==> config.mk <==
export PLATFORM = ihp-sg13g2
export DESIGN_NAME = bf16_sub
export DESIGN_NICKNAME = d
export VERILOG_FILES = /design/src/rtl/bf16_pkg.sv /design/src/rtl/lzc.sv /design/src/rtl/bf16_sub.sv
export SDC_FILE = /design/constraint.sdc
export NUM_CORES = 1
export LEC_CHECK = 0
export ABC_AREA = 1
export CORE_MARGIN = 20
export CORE_UTILIZATION = 58
export DETAILED_ROUTE_END_ITERATION = 8
export DONT_BUFFER_PORTS = 1
export GPL_TIMING_DRIVEN = 0
export PLACE_DENSITY = 0.86
export REMOVE_ABC_BUFFERS = 1
export SYNTH_ARGS = -nofsm -noshare
export SYNTH_HDL_FRONTEND = slang
export SYNTH_SLANG_ARGS = --single-unit
export TNS_END_PERCENT = 30
==> constraint.sdc <==
create_clock -name clk -period 2.2 [get_ports clk]
set_input_delay 0.11 -clock clk [delete_from_list [all_inputs] [get_ports clk]]
set_output_delay 0.11 -clock clk [all_outputs]
set_load 0.01 [all_outputs]
==> src/rtl/bf16_pkg.sv <==
// Shared bf16 field widths, constants and special-value classification.
// Combinational helpers only; no latency or back-pressure of its own.
package bf16_pkg;

  localparam int E = 8;
  localparam int M = 7;
  localparam int BIAS = 127;
  localparam logic [E-1:0] EXP_MAX = 8'hFF;
  localparam logic [15:0] QNAN = 16'h7FC0;

  // Aligned significand: hidden 1, M bits, guard, round, sticky; plus one carry bit.
  localparam int AW = M + 4;
  localparam int SW = M + 5;

  typedef enum logic [1:0] {ZERO, NORM, INF, NAN} cls_e;

  // Subnormals classify as ZERO so callers flush them.
  function automatic cls_e classify(input logic [E-1:0] e, input logic [M-1:0] m);
    if (e == '0) return ZERO;
    else if (e == EXP_MAX) return (m == '0) ? INF : NAN;
    else return NORM;
  endfunction

endpackage

==> src/rtl/lzc.sv <==
// Leading-zero counter; cnt = W when din is all zeros.
// Purely combinational, no handshake.
module lzc #(
  parameter int W  = 16,
  parameter int CW = $clog2(W) + 1
) (
  input  logic [W-1:0]  din,
  output logic [CW-1:0] cnt
);

  // Scanning upward, the last set bit seen is the most significant one.
  always_comb begin
    cnt = CW'(W);
    for (int i = 0; i < W; i++) begin
      if (din[i]) cnt = CW'(W - 1 - i);
    end
  end

endmodule

==> src/rtl/bf16_sub.sv <==
// Pipelined bf16 z = a - b: 3-cycle latency, 1/cycle; one global stall (ready_o = ~valid_o | ready_i)
// freezes every stage. BF16_SUB_RNE_EN selects round-nearest-even and inf on overflow; default truncates.
module bf16_sub
  import bf16_pkg::*;
(
  input  logic         clk,
  input  logic         rst,
  input  logic         valid_i,
  output logic         ready_o,
  input  logic         sa_i,
  input  logic [E-1:0] ea_i,
  input  logic [M-1:0] ma_i,
  input  logic         sb_i,
  input  logic [E-1:0] eb_i,
  input  logic [M-1:0] mb_i,
  output logic         valid_o,
  input  logic         ready_i,
  output logic         s_o,
  output logic [E-1:0] e_o,
  output logic [M-1:0] m_o,
  output logic         nan_o,
  output logic         ovf_o
);

`ifdef BF16_SUB_RNE_EN
  localparam bit RNE_EN = 1'b1;
`else
  localparam bit RNE_EN = 1'b0;
`endif

  logic advance;
  assign advance = ~valid_o | ready_i;
  assign ready_o = advance;

  // ---------------- stage 1: classify, order, align ----------------
  cls_e ca, cb, cx, cy;
  logic sb_n, swap, sx1, nan1, inf1, inf_s1;
  logic [E-1:0] ex, ey, d;
  logic [M-1:0] ma_f, mb_f, mx, my;
  logic [AW-1:0] x_al, y_full, y_al;
  logic [2*AW-1:0] y_sh;

  always_comb begin
    sb_n = ~sb_i;
    ca = classify(ea_i, ma_i);
    cb = classify(eb_i, mb_i);
    ma_f = (ca == ZERO) ? '0 : ma_i;
    mb_f = (cb == ZERO) ? '0 : mb_i;
    swap = {eb_i, mb_f} > {ea_i, ma_f};
    ex  = swap ? eb_i : ea_i;
    ey  = swap ? ea_i : eb_i;
    mx  = swap ? mb_f : ma_f;
    my  = swap ? ma_f : mb_f;
    cx  = swap ? cb : ca;
    cy  = swap ? ca : cb;
    sx1 = swap ? sb_n : sa_i;
    d   = ex - ey;
    x_al   = {(cx != ZERO), mx, 3'b000};
    y_full = {(cy != ZERO), my, 3'b000};
    y_sh   = {y_full, {AW{1'b0}}} >> d;
    if (d >= E'(AW)) y_al = {{(AW-1){1'b0}}, (cy != ZERO)};
    else             y_al = y_sh[2*AW-1:AW] | {{(AW-1){1'b0}}, |y_sh[AW-1:0]};
    nan1   = (ca == NAN) || (cb == NAN) || ((ca == INF) && (cb == INF) && (sa_i != sb_n));
    inf1   = (ca == INF) || (cb == INF);
    inf_s1 = (ca == INF) ? sa_i : sb_n;
  end

  logic s1_vld, s1_nan, s1_inf, s1_inf_s, s1_sx, s1_sub;
  logic [E-1:0] s1_ex;
  logic [AW-1:0] s1_xal, s1_yal;

  // ---------------- stage 2: add/sub and leading-zero count ----------------
  logic [SW-1:0] sum;
  logic [4:0] lz;

  assign sum = s1_sub ? ({1'b0, s1_xal} - {1'b0, s1_yal})
                      : ({1'b0, s1_xal} + {1'b0, s1_yal});

  lzc #(.W(SW + 4), .CW(5)) u_lzc (
    .din ({sum, 4'hF}),
    .cnt (lz)
  );

  logic s2_vld, s2_nan, s2_inf, s2_inf_s, s2_sx, s2_sub;
  logic [E-1:0] s2_ex;
  logic [SW-1:0] s2_sum;
  logic [4:0] s2_lz;

  // ---------------- stage 3: normalise, round, pack ----------------
  logic [3:0] k;
  logic [AW-1:0] nrm;
  logic [9:0] exp_n, exp_r;
  logic inc, uf, of;
  logic [M+1:0] mant9;
  logic [M-1:0] mant_r;
  logic z_s, z_nan, z_ovf;
  logic [E-1:0] z_e;
  logic [M-1:0] z_m;

  always_comb begin
    k = 4'(s2_lz - 5'd1);
    if (s2_sum[SW-1]) begin
      nrm   = {s2_sum[SW-1:2], s2_sum[1] | s2_sum[0]};
      exp_n = {2'b00, s2_ex} + 10'd1;
    end else begin
      nrm   = s2_sum[AW-1:0] << k;
      exp_n = {2'b00, s2_ex} - {6'd0, k};
    end
    inc    = RNE_EN & nrm[2] & (nrm[1] | nrm[0] | nrm[3]);
    mant9  = {1'b0, nrm[AW-1:3]} + {{(M+1){1'b0}}, inc};
    mant_r = mant9[M+1] ? mant9[M:1] : mant9[M-1:0];
    exp_r  = exp_n + {9'd0, mant9[M+1]};
    uf     = exp_n[9] | (exp_n == 10'd0);
    of     = ~exp_r[9] & (exp_r >= 10'd255);

    z_s = s2_sx; z_e = exp_r[E-1:0]; z_m = mant_r; z_nan = 1'b0; z_ovf = 1'b0;
    if (s2_nan) begin
      {z_s, z_e, z_m} = QNAN;
      z_nan = 1'b1;
    end else if (s2_inf) begin
      z_s = s2_inf_s; z_e = EXP_MAX; z_m = '0;
    end else if (s2_sum == '0) begin
      // Cancellation gives +0; only like-signed zeros keep their sign.
      z_s = ~s2_sub & s2_sx; z_e = '0; z_m = '0;
    end else if (uf) begin
      z_e = '0; z_m = '0;
    end else if (of) begin
      z_ovf = 1'b1;
      z_e   = RNE_EN ? EXP_MAX : EXP_MAX - 8'd1;
      z_m   = RNE_EN ? '0 : '1;
    end
  end

  always_ff @(posedge clk or posedge rst) begin
    if (rst) begin
      s1_vld <= 1'b0; s1_nan <= 1'b0; s1_inf <= 1'b0; s1_inf_s <= 1'b0;
      s1_sx <= 1'b0; s1_sub <= 1'b0; s1_ex <= '0; s1_xal <= '0; s1_yal <= '0;
      s2_vld <= 1'b0; s2_nan <= 1'b0; s2_inf <= 1'b0; s2_inf_s <= 1'b0;
      s2_sx <= 1'b0; s2_sub <= 1'b0; s2_ex <= '0; s2_sum <= '0; s2_lz <= '0;
      valid_o <= 1'b0; s_o <= 1'b0; e_o <= '0; m_o <= '0; nan_o <= 1'b0; ovf_o <= 1'b0;
    end else if (advance) begin
      s1_vld <= valid_i; s1_nan <= nan1; s1_inf <= inf1; s1_inf_s <= inf_s1;
      s1_sx <= sx1; s1_sub <= sa_i ^ sb_n; s1_ex <= ex; s1_xal <= x_al; s1_yal <= y_al;
      s2_vld <= s1_vld; s2_nan <= s1_nan; s2_inf <= s1_inf; s2_inf_s <= s1_inf_s;
      s2_sx <= s1_sx; s2_sub <= s1_sub; s2_ex <= s1_ex; s2_sum <= sum; s2_lz <= lz;
      valid_o <= s2_vld; s_o <= z_s; e_o <= z_e; m_o <= z_m; nan_o <= z_nan; ovf_o <= z_ovf;
    end
  end

endmodule
After elaboration in Yosys (flattened, before gate mapping)
Index checks and enable logic that the tools add are counted.
{ "word_totals": {"elab_cells": 120, "output_inout_bits": 20, "in_bits": 36, "register_bits": 82} }
{ "op_classes": {"reduce_logical": 16, "n_bitwise": 11, "eq_ne": 7, "shift": 2, "muxes": 51, "magnitude_cmp": 3, "n_addsub": 6} }
{ "ops": {"columns": ["operator", "count"], "rows": [
  ["$mux W7", 9],
  ["$mux W8", 7],
  ["$mux W4", 8],
  ["$shr A22 B8 Y22", 1],
  ["$mux W10", 2],
  ["$eq A8 B8 Y1 const B", 2],
  ["$logic_not A8 Y1", 2],
  ["$gt A15 B15 Y1", 1],
  ["$logic_not A7 Y1", 2],
  ["$mux W1", 13],
  ["$add A11 B11 Y12", 1],
  ["$logic_not A12 Y1", 1],
  ["$mux W12", 1],
  ["$mux W2", 6],
  ["$mux W3", 4],
  ["$sub A11 B11 Y12", 1],
  ["$mux W11", 1],
  ["$or A11 B1 Y11", 1],
  ["$reduce_or A11 Y1", 1],
  ["$shl A11 B4 Y10", 1],
  ["$ge A10 B8 Y1 const B", 1],
  ["$logic_not A10 Y1", 1],
  ["$add A8 B1 Y9 const B", 1],
  ["$sub A8 B4 Y9", 1],
  ["13 further kinds", 27]
]} }

Logic depth before layout (Yosys ltp)
Gate-level depths: netlist of the first run.
{ "depth": {"ltp_word": 14, "depth_mapped": 41, "mapped_depth_nobuf": 39} }

Hierarchy
A second synthesis of the first run with hierarchy kept.
{ "unflattened": {"cells_unflattened": 960, "area_unflattened_um2": 11758.4} }
{ "by_module_without_submodules": {"columns": ["mod", "instances", "area_per_inst_um2", "cells_each", "seq_area_each_um2"], "rows": [
  ["bf16_sub", 1, 11332.1, 910, 4017.1],
  ["lzc", 1, 426.4, 50, 0.0]
]} }

Worst setup path before layout of the first run
Ideal clock, no wire load.
{ "synth_path": {"path_type": "input port to flip-flop", "from": "input ea_i[0]", "to": "register s1_yal[0]", "slack_ps": -195, "required_time_ps": 2083, "path_buffers": 2, "setup_ps": 117, "t_arrival_ps": 2279, "cell_stages": 39, "cell_sequence": "buf_8 -> nor2_2 -> nand2_2 -> nor2_2 -> nor2_2 -> nor2_2 -> nor2_1 -> nand2_2 -> nand2_2 -> nand2_2 -> nand2_2 -> nand2_2 -> nand2_2 -> nand2_2 -> nand2_2 -> buf_8 -> nand2_2 -> nand3_1 -> [3 not listed] -> nand2_2 -> nand2_2 -> nand3_1 -> nand2_2 -> nand2_2 -> nor2b_2 -> nand2_2 -> nand2_2 -> inv_2 -> o21ai_1 -> nand2_2 -> nand2_2 -> nor2_2 -> nand2_2 -> nand2_2 -> nand2_2 -> nand2_2 -> nand2_2"} }
{ "synth_via": {"elab_chain_cells": 12, "elab_cells_between_ends": 18, "classes_between": "add/sub (1); order compare (2); eq/ne (1); shift (1); mux (8); bitwise (1); reduce/logical (4)"} }
{ "synth_lines": {"columns": ["item", "line", "rtl"], "rows": [
  ["from (decl)", "bf16_sub.sv:11", "input logic [E-1:0] ea_i,"],
  ["$eq A8 B8 Y1", "bf16_pkg.sv:20", "else if (e == EXP_MAX) return (m == '0) ? INF : NAN;"],
  ["$mux W2", "bf16_pkg.sv:20", null],
  ["$mux W2", "bf16_pkg.sv:19", "if (e == '0) return ZERO;"],
  ["$logic_not A2 Y1", "bf16_sub.sv:47", "ma_f = (ca == ZERO) ? '0 : ma_i;"],
  ["$mux W7", "bf16_sub.sv:47", null],
  ["$gt A15 B15 Y1", "bf16_sub.sv:49", "swap = {eb_i, mb_f} > {ea_i, ma_f};"],
  ["$mux W8 (tied with other cells)", "bf16_sub.sv:50", "ex = swap ? eb_i : ea_i;"],
  ["$sub A8 B8 Y8 / $reduce_bool A2 Y1 (equally long branches)", "bf16_sub.sv:57, bf16_sub.sv:59, bf16_sub.sv:61", null],
  ["$shr A22 B8 Y22", "bf16_sub.sv:60", "y_sh = {y_full, {AW{1'b0}}} >> d;"],
  ["$reduce_or A11 Y1", "bf16_sub.sv:62", "else y_al = y_sh[2*AW-1:AW] | {{(AW-1){1'b0}}, |y_sh[AW-1:0]};"],
  ["$or A11 B1 Y11", "bf16_sub.sv:62", null],
  ["$mux W11 (*)", "bf16_sub.sv:61", "if (d >= E'(AW)) y_al = {{(AW-1){1'b0}}, (cy != ZERO)};"],
  ["to (signal assigned)", "bf16_sub.sv:137", "s1_sx <= 1'b0; s1_sub <= 1'b0; s1_ex <= '0; s1_xal <= '0; s1_yal <= '0;"],
  ["to (signal assigned)", "bf16_sub.sv:143", "s1_sx <= sx1; s1_sub <= sa_i ^ sb_n; s1_ex <= ex; s1_xal <= x_al; s1_yal <= y_al;"],
  ["to (decl)", "bf16_sub.sv:70", "logic [AW-1:0] s1_xal, s1_yal;"]
]} }
Every way passes the cells marked *; elsewhere a longest branch is shown, timed or not.
A chain may end at the register's enable or synchronous reset.

Worst setup path in the final report of the first run
{ "layout_path": {"from": "input ea_i[4]", "to": "register s1_yal[0]"} }
Same word-level chain as after synthesis.

==> summary.md, run 1 <==
| Metric | Value |
|---|---|
| Int Pwr | 4.16 mW |
| PnR worst setup slack | -0.435 ns |
| Post-synthesis sequential area ratio | 0.364 |
| Avg Cell Area, Syn | 12.2 µm² |
| Placed inst area | 11,200 µm² |
| Startpoint types | input pin |
| Last weighted congestion value of the routability-driven placer | 0.520 |
| YS warnings | 1 |
| I/O Pins | 56 |
| Placed Cells | 935 |
| Failing checks | max-fanout violations, negative setup slack |
| Min Tclk post-route | 2.64 ns |
| Yosys cell types | 33 |
| Initial antenna violation count | 0 |
| Worst hold path class | input pin to register |
| CTS Buf Count | 17 |
| Sw frac | 0.343 |
| Hpwl dp | ~18,000 µm |
| Pwr Density | about 480 nW/µm² |
| Crit-path slowest cell | nand3_1 |
| Sw power | between 2 and 2.5 mW |
| Tot GR Track Use | 0.110 |
| Initial Util | 0.606 |
| Kind of critical path | input pin to register |
| Max_cap viols | 0 |
| Setup TNS | -2.91 ns |
| Tap cells | 0 |
| Final nets | 1,106 |
| PortBufs | 0 |
| Share of post-route cells with drive strength above 1 | 0.145 |
| Post-Route WL | approximately 26,000 µm |
| Worst-Margin Slew | between 0.5 and 0.6 ns |
| Sink Count | 82 |
| Via/cell ratio | 6.42 |
| Core area | 18,200 µm² |
| Critical path data arrival time | 2.86 ns |
| Peak VDD IR | between 15 and 20 mV |
| Status | finished with violations |
| Instance count of the mapped netlist | 905 |
| Multi-input logic area | 6180 µm² |
| Peak fanout along the critical path | 8 |
| Drc violations | 0 |
| Buf/Inv on CP | 6 |
| Metal3 wire len | 9690 µm |
| First-pass GRT wire length | 40,000 µm |
| Drt pass-1 iters | 5 |
| Final Cell Area | around 13,000 µm² |
| Worst-skew pair later-pin latency | 0.35 ns |
| Pre-CTS setup slack | -1.32 ns |
| Final Max Tran Viols | 0 |
| Crit path top cell by count | nand2_2 |
| Unrepaired setup endpoints after global routing | yes |
| Wirelength per Cell | 23.8 µm |
| Clock power share | 0.153 |
| Largest net degree at the start of global routing | 17 |
| Vias in the first global route | 6,323 |
| Layout area overhead | 18.6% |
| Antenna viol nets, final | 0 |
| DIE AREA | ~32,000 µm² |
| Die X | 178 µm |
| Fill cells | 841 |
| Final hold violations | 0 |
| Relative slew slack | 0.770 |
| Max clock buf depth | 2 |
| Post-synthesis cell area | 11,000 µm² |
| Gate power share | 0.391 |
| Reg area | roughly 4000 µm² |
| Via count | 6,944 |
| #FFs+latches synth | 82 |
| Row count | 35 |
| CP required | 2.43 ns |
| Part of the power in registers | 0.456 |
| Metal2 wire length | 12,800 µm |
| Final setup viols | 19 |
| Clock H-tree levels | 4 |
| Post-route clock period utilization | 1.20 |
| Root Driver | buf_4 |
| Cell family with most CP delay | simple AND/OR/NAND/NOR gates |
| Crit end category | register |
| Die height | ~180 µm |
| Max-fanout violation count | 1 |
| Fin cells | 1,082 |
| Static leakage | 408 nW |
| Grt ovf | 0 |
| Critical Path Max Stage Delay | 0.15 ns |
| Clock skew | 0.0129 ns |
| Clk slew on worst S/H paths | around 0.030 ns |
| Antenna Diode Count | 0 |
| WL Metal4 | between 3000 and 4000 µm |
| F_max | 0.379 GHz |
| CTS tree | built |
| DR iter-0 viols | 495 |
[sequential cells by signal, summed over array words and instances (netlist names)]
register	cells
s2_sum	12
s1_yal	11
e_o	8
s1_ex	8
s1_xal	8
s2_ex	8
m_o	7
s2_lz	4
nan_o	1
ovf_o	1
s1_inf	1
s1_inf_s	1
s1_nan	1
s1_sub	1
s1_sx	1
s1_vld	1
s2_inf	1
s2_inf_s	1
s2_nan	1
s2_sub	1
s2_sx	1
s2_vld	1
s_o	1
valid_o	1
[placed cells by master (no fill, tap or decap), drive strengths merged, types with 20 or more instances in the layout]
cell	instances
a21oi	72
a22oi	20
buf	178
dfrbpq	82
dlygate4sd3	22
inv	143
nand2	187
nand3	59
nor2	91
o21ai	115
[worst reg2reg max path: stages, from the launching register on]
cell and delay [ns]:
dfrbpq_1 0.20, buf_8 0.09, nor2_2 0.06, inv_1 0.06
nand2_1 0.05, nand2_2 0.13, xnor2_1 0.16, o21ai_1 0.15
a21o_1 0.15, a21oi_1 0.04, inv_1 0.06, nor2_1 0.04
inv_1 0.05, nor2_2 0.04, a21oi_1 0.14, nand3_1 0.11
nor4_1 0.18, a221oi_1 0.10, buf_2 0.16, o21ai_1 0.07
a22oi_1 0.08
[path summary, 6_finish.rpt]
| kind | cells after the start | from | slack (ns) | end |
|---|---|---|---|---|
| worst max-delay path | 41 | ea_i[4] | -0.44 | s1_yal[0] |
| worst min-delay path | 4 | eb_i[1] | 0.03 | s1_inf |
| worst max register to register | 20 | s2_lz[0] | -0.03 | e_o[5] |
| worst min register to register | 1 | s2_vld | 0.28 | valid_o |
| max in group asynchronous | 4 | rst | 1.47 | s2_sum[4] |
| min in group asynchronous | 2 | rst | 0.12 | s2_sub |
[cell type report]
type	count	area share
timing repair buffer	183	0.129
multi-input combinational	657	0.472
clock inverter	14	0.00582
inverter	129	0.0560
sequential	82	0.307
clock buffer	17	0.0299
[synthesized netlist by cell type (all sizes together)]
library cell,count,share of area
a21o,8,0.0092
a21oi,72,0.059
a221oi,2,0.0026
a22oi,20,0.020
and2,6,0.0049
and3,2,0.0023
and4,1,0.0013
buf,37,0.030
dfrbpq,82,0.36
inv,129,0.065
mux2,3,0.0049
nand2,187,0.14
nand2b,19,0.016
nand3,59,0.048
nand3b,3,0.0035
nand4,8,0.0079
nor2,91,0.062
nor2b,10,0.0099
nor3,9,0.0074
nor4,9,0.0089
o21ai,115,0.095
or2,3,0.0025
or4,1,0.0013
xnor2,18,0.024
xor2,11,0.014
[per-layer routing]
layer / global-route usage / share of wire
Metal5: 0 / 0.00085
Metal2: 0.295 / 0.50
Metal4: 0.0189 / 0.13
Metal3: 0.145 / 0.38
[cells by family after synthesis]
logic type,Yosys count,synth area share
xor+xnor,29,0.0381
simple gates,408,0.313
buf+inv,166,0.0952
mux,3,0.00493
flops,82,0.364
compound gates,217,0.185
[metrics by stage]
| step | utilization | total power, mW | hold slack (ns) |
|---|---|---|---|
| global route | 0.718 | 6.73 | 0.00109 |
| floorplan | - | 4.51 | 0.224 |
| detailed placement | 0.614 | 5.06 | 0.231 |
| CTS | 0.707 | 6.20 | 0.000228 |
| global placement | 0.587 | 4.93 | 0.228 |
| finish | 0.718 | 6.34 | 0.0343 |
[power by group through the flow]
stage	logic [mW]	clock network (mW)	registers [mW]
CTS	2.32	0.985	2.89
global placement	1.99	0	2.94
detailed placement	2.15	0	2.91
global route	2.74	1.05	2.94
finish	2.48	0.969	2.89
floorplan	1.66	0	2.85
[what timing repair did]
| item | CTS | global route |
|---|---|---|
| setup endpoints to repair | 27 | 37 |
| setup buffers | 91 | 24 |
| hold buffers | 21 | 1 |
| hold endpoints to repair | 13 | 1 |
| pin swaps | 25 | 31 |
| resized for setup | 58 | 34 |
No activity file was read; power rests on OpenSTA's default activity.
==> run 2, diff against run 1 <==
==> constraint.sdc (replaced) <==
create_clock -name clk -period 2.2 [get_ports clk]
set_input_delay 0.44 -clock clk [delete_from_list [all_inputs] [get_ports clk]]
set_output_delay 0.44 -clock clk [all_outputs]
set_load 0.01 [all_outputs]
==> run 2 against run 1 <==
The flow still finishes with violations (max-fanout violations, negative setup slack). Via count is 1.9% lower. First-iteration DRC count grew 20%. Flip-flop and latch count unchanged. Hold slack improved by 0.18 ns. Sequential share of layout area up 0.61 points. Fmax fell by 10%. Clock-buffer cell count did not move. Combinational power down 2%. Critical path type unchanged. Largest power group unchanged.
==> summary.md, run 2 (same netlist as run 1, synthesis figures left out) <==
| Metric | Value |
|---|---|
| Share of post-route cells with drive strength above 1 | 0.152 |
| Peak VDD IR | 16.0 mV |
| Drc violations | 0 |
| Regs by FF count | s2_sum (12), s1_yal (11) |
| Multi-input logic area | about 6200 µm² |
| Post-route clock period utilization | 1.33 |
| Number of flip-flops in the largest register | 12 |
| Failing checks | max-fanout violations, negative setup slack |
| Final Max Tran Viols | 0 |
| Post-Route WL | approximately 25,000 µm |
| Worst hold path class | input pin to register |
| Antenna Diode Count | 0 |
| Critical Path Max Stage Delay | 0.16 ns |
| Commonest non-fill, non-tap cell in the layout | buf_1 |
| DIE AREA | 31,700 µm² |
| Final nets | 1,096 |
| Pre-CTS setup slack | -1.65 ns |
| Crit end category | register |
| CTS tree | built |
| PortBufs | 0 |
| Final hold violations | 0 |
| Clock H-tree levels | 4 |
| Placed Cells | 935 |
| Max-fanout violation count | 1 |
| Via count | 6,812 |
| Relative slew slack | 0.801 |
| Worst-skew pair later-pin latency | 0.34 ns |
| I/O Pins | 56 |
| Die height | 178 µm |
| Clock skew | 0.00556 ns |
| Crit-path slowest cell | nand3_1 |
| Kind of critical path | input pin to register |
| Core area | 18,200 µm² |
| Worst-Margin Slew | roughly 0.50 ns |
| Sink Count | 82 |
| DR iter-0 viols | 595 |
| Fill cells | 855 |
| Tap cells | 0 |
| Most frequent cells in the layout | 147 x buf_1, 128 x inv_1, 121 x nand2_1 |
| Tot GR Track Use | 0.109 |
| Vias in the first global route | 6,265 |
| Worst hold slack | 0.214 ns |
| Hpwl dp | 17,500 µm |
| Drt pass-1 iters | 5 |
| PnR worst setup slack | -0.727 ns |
| CTS Buf Count | 17 |
| Crit path top cell by count | nand2_2 |
| Largest Register | s2_sum |
| Die X | 178 µm |
| Last weighted congestion value of the routability-driven placer | 0.520 |
| Largest net degree at the start of global routing | 17 |
| CP required | 2.43 ns |
| Clk slew on worst S/H paths | ~0.030 ns |
| Initial Util | 0.606 |
| Reg area | about 4000 µm² |
| Initial antenna violation count | 0 |
| Layout area overhead | 16.3% |
| Critical path data arrival time | 3.15 ns |
| Pwr Density | 489 nW/µm² |
| Placed inst area | about 11,000 µm² |
| Row count | 35 |
| Final setup viols | 28 |
| Fin cells | 1,072 |
| Max_cap viols | 0 |
| Unrepaired setup endpoints after global routing | yes |
| Wirelength per Cell | 23.5 µm |
| F_max | 0.342 GHz |
| Static leakage | 419 nW |
| Min Tclk post-route | 2.93 ns |
| Antenna viol nets, final | 0 |
| First-pass GRT wire length | 39,600 µm |
| Status | finished with violations |
| Startpoint types | input pin |
| Final Cell Area | 12,800 µm² |
| Root Driver | buf_4 |
| Via/cell ratio | 6.35 |
| Grt ovf | 0 |
| Peak fanout along the critical path | 8 |
| Total power | 6.27 mW |
| Post-cts hold buffer count | 0 |
| Max clock buf depth | 2 |
## run 2: changes by cell type in the layout (fill, tap and decap cells not counted)
cell / previous run / this run
nand2_2: 65 / 66
buf_2: 12 / 17
a21oi_2: 8 / 9
a21oi_1: 64 / 63
nand2_1: 122 / 121
nand2b_2: 0 / 1
nand2b_1: 19 / 18
buf_1: 140 / 147
nor2_1: 68 / 70
dlygate4sd3_1: 22 / 0
nor2_2: 23 / 21
## run 2: metal layers
layer	vias up	GRT usage	routed length [µm]
Metal2	3033	0.291	12500
Metal4	2	0.0179	2900
Metal5	-	0	1
Metal1	3349	-	-
Metal3	428	0.146	9790
## run 2: through the flow
step           setup TNS (ns)   util
2_1_floorplan          -71.22      -
3_3_place_gp          -203.58  0.587
3_5_place_dp           -28.06  0.614
4_1_cts                 -5.51  0.696
5_1_grt                -13.14  0.704
6_report                -7.82  0.704
## run 2: timing repair
item / CTS / global route
resized for setup: 60 / 38
pin swaps: 34 / 23
hold endpoints to repair: 0 / 0
setup buffers: 105 / 12
endpoints found under the setup margin: 34 / 37
## run 2: critical path, delay by kind of cell
family	cells	cell delay [ns]
compound gates	1	0.11
simple gates	35	2.09
buf+inv	6	0.51
## run 2: worst paths after layout
check | start | endpoint | slack (ns) | depth (start not counted)
worst max-delay path | ea_i[6] | s1_yal[0] | -0.73 | 42
worst min-delay path | valid_i | s1_vld | 0.21 | 2
worst max register to register | s2_lz[0] | e_o[5] | -0.09 | 21
worst min register to register | s2_vld | valid_o | 0.28 | 1
max in group asynchronous | rst | s2_sum[0] | 1.15 | 4
min in group asynchronous | rst | s2_sub | 0.46 | 2
## run 2: layout make-up
cell class | instances | share of cell area
multi-input cells | 657 | 0.482
clock buffers | 17 | 0.0305
inverters | 129 | 0.0571
clock inverters | 14 | 0.00594
repair buffers | 173 | 0.111
flip-flops and latches | 82 | 0.313
## run 2: power breakdown
part | internal (mW) | switching [mW] | total [mW]
combinational | 0.919 | 1.50 | 2.42
sequential | 2.63 | 0.256 | 2.89
clock | 0.568 | 0.401 | 0.969
total | 4.12 | 2.15 | 6.27
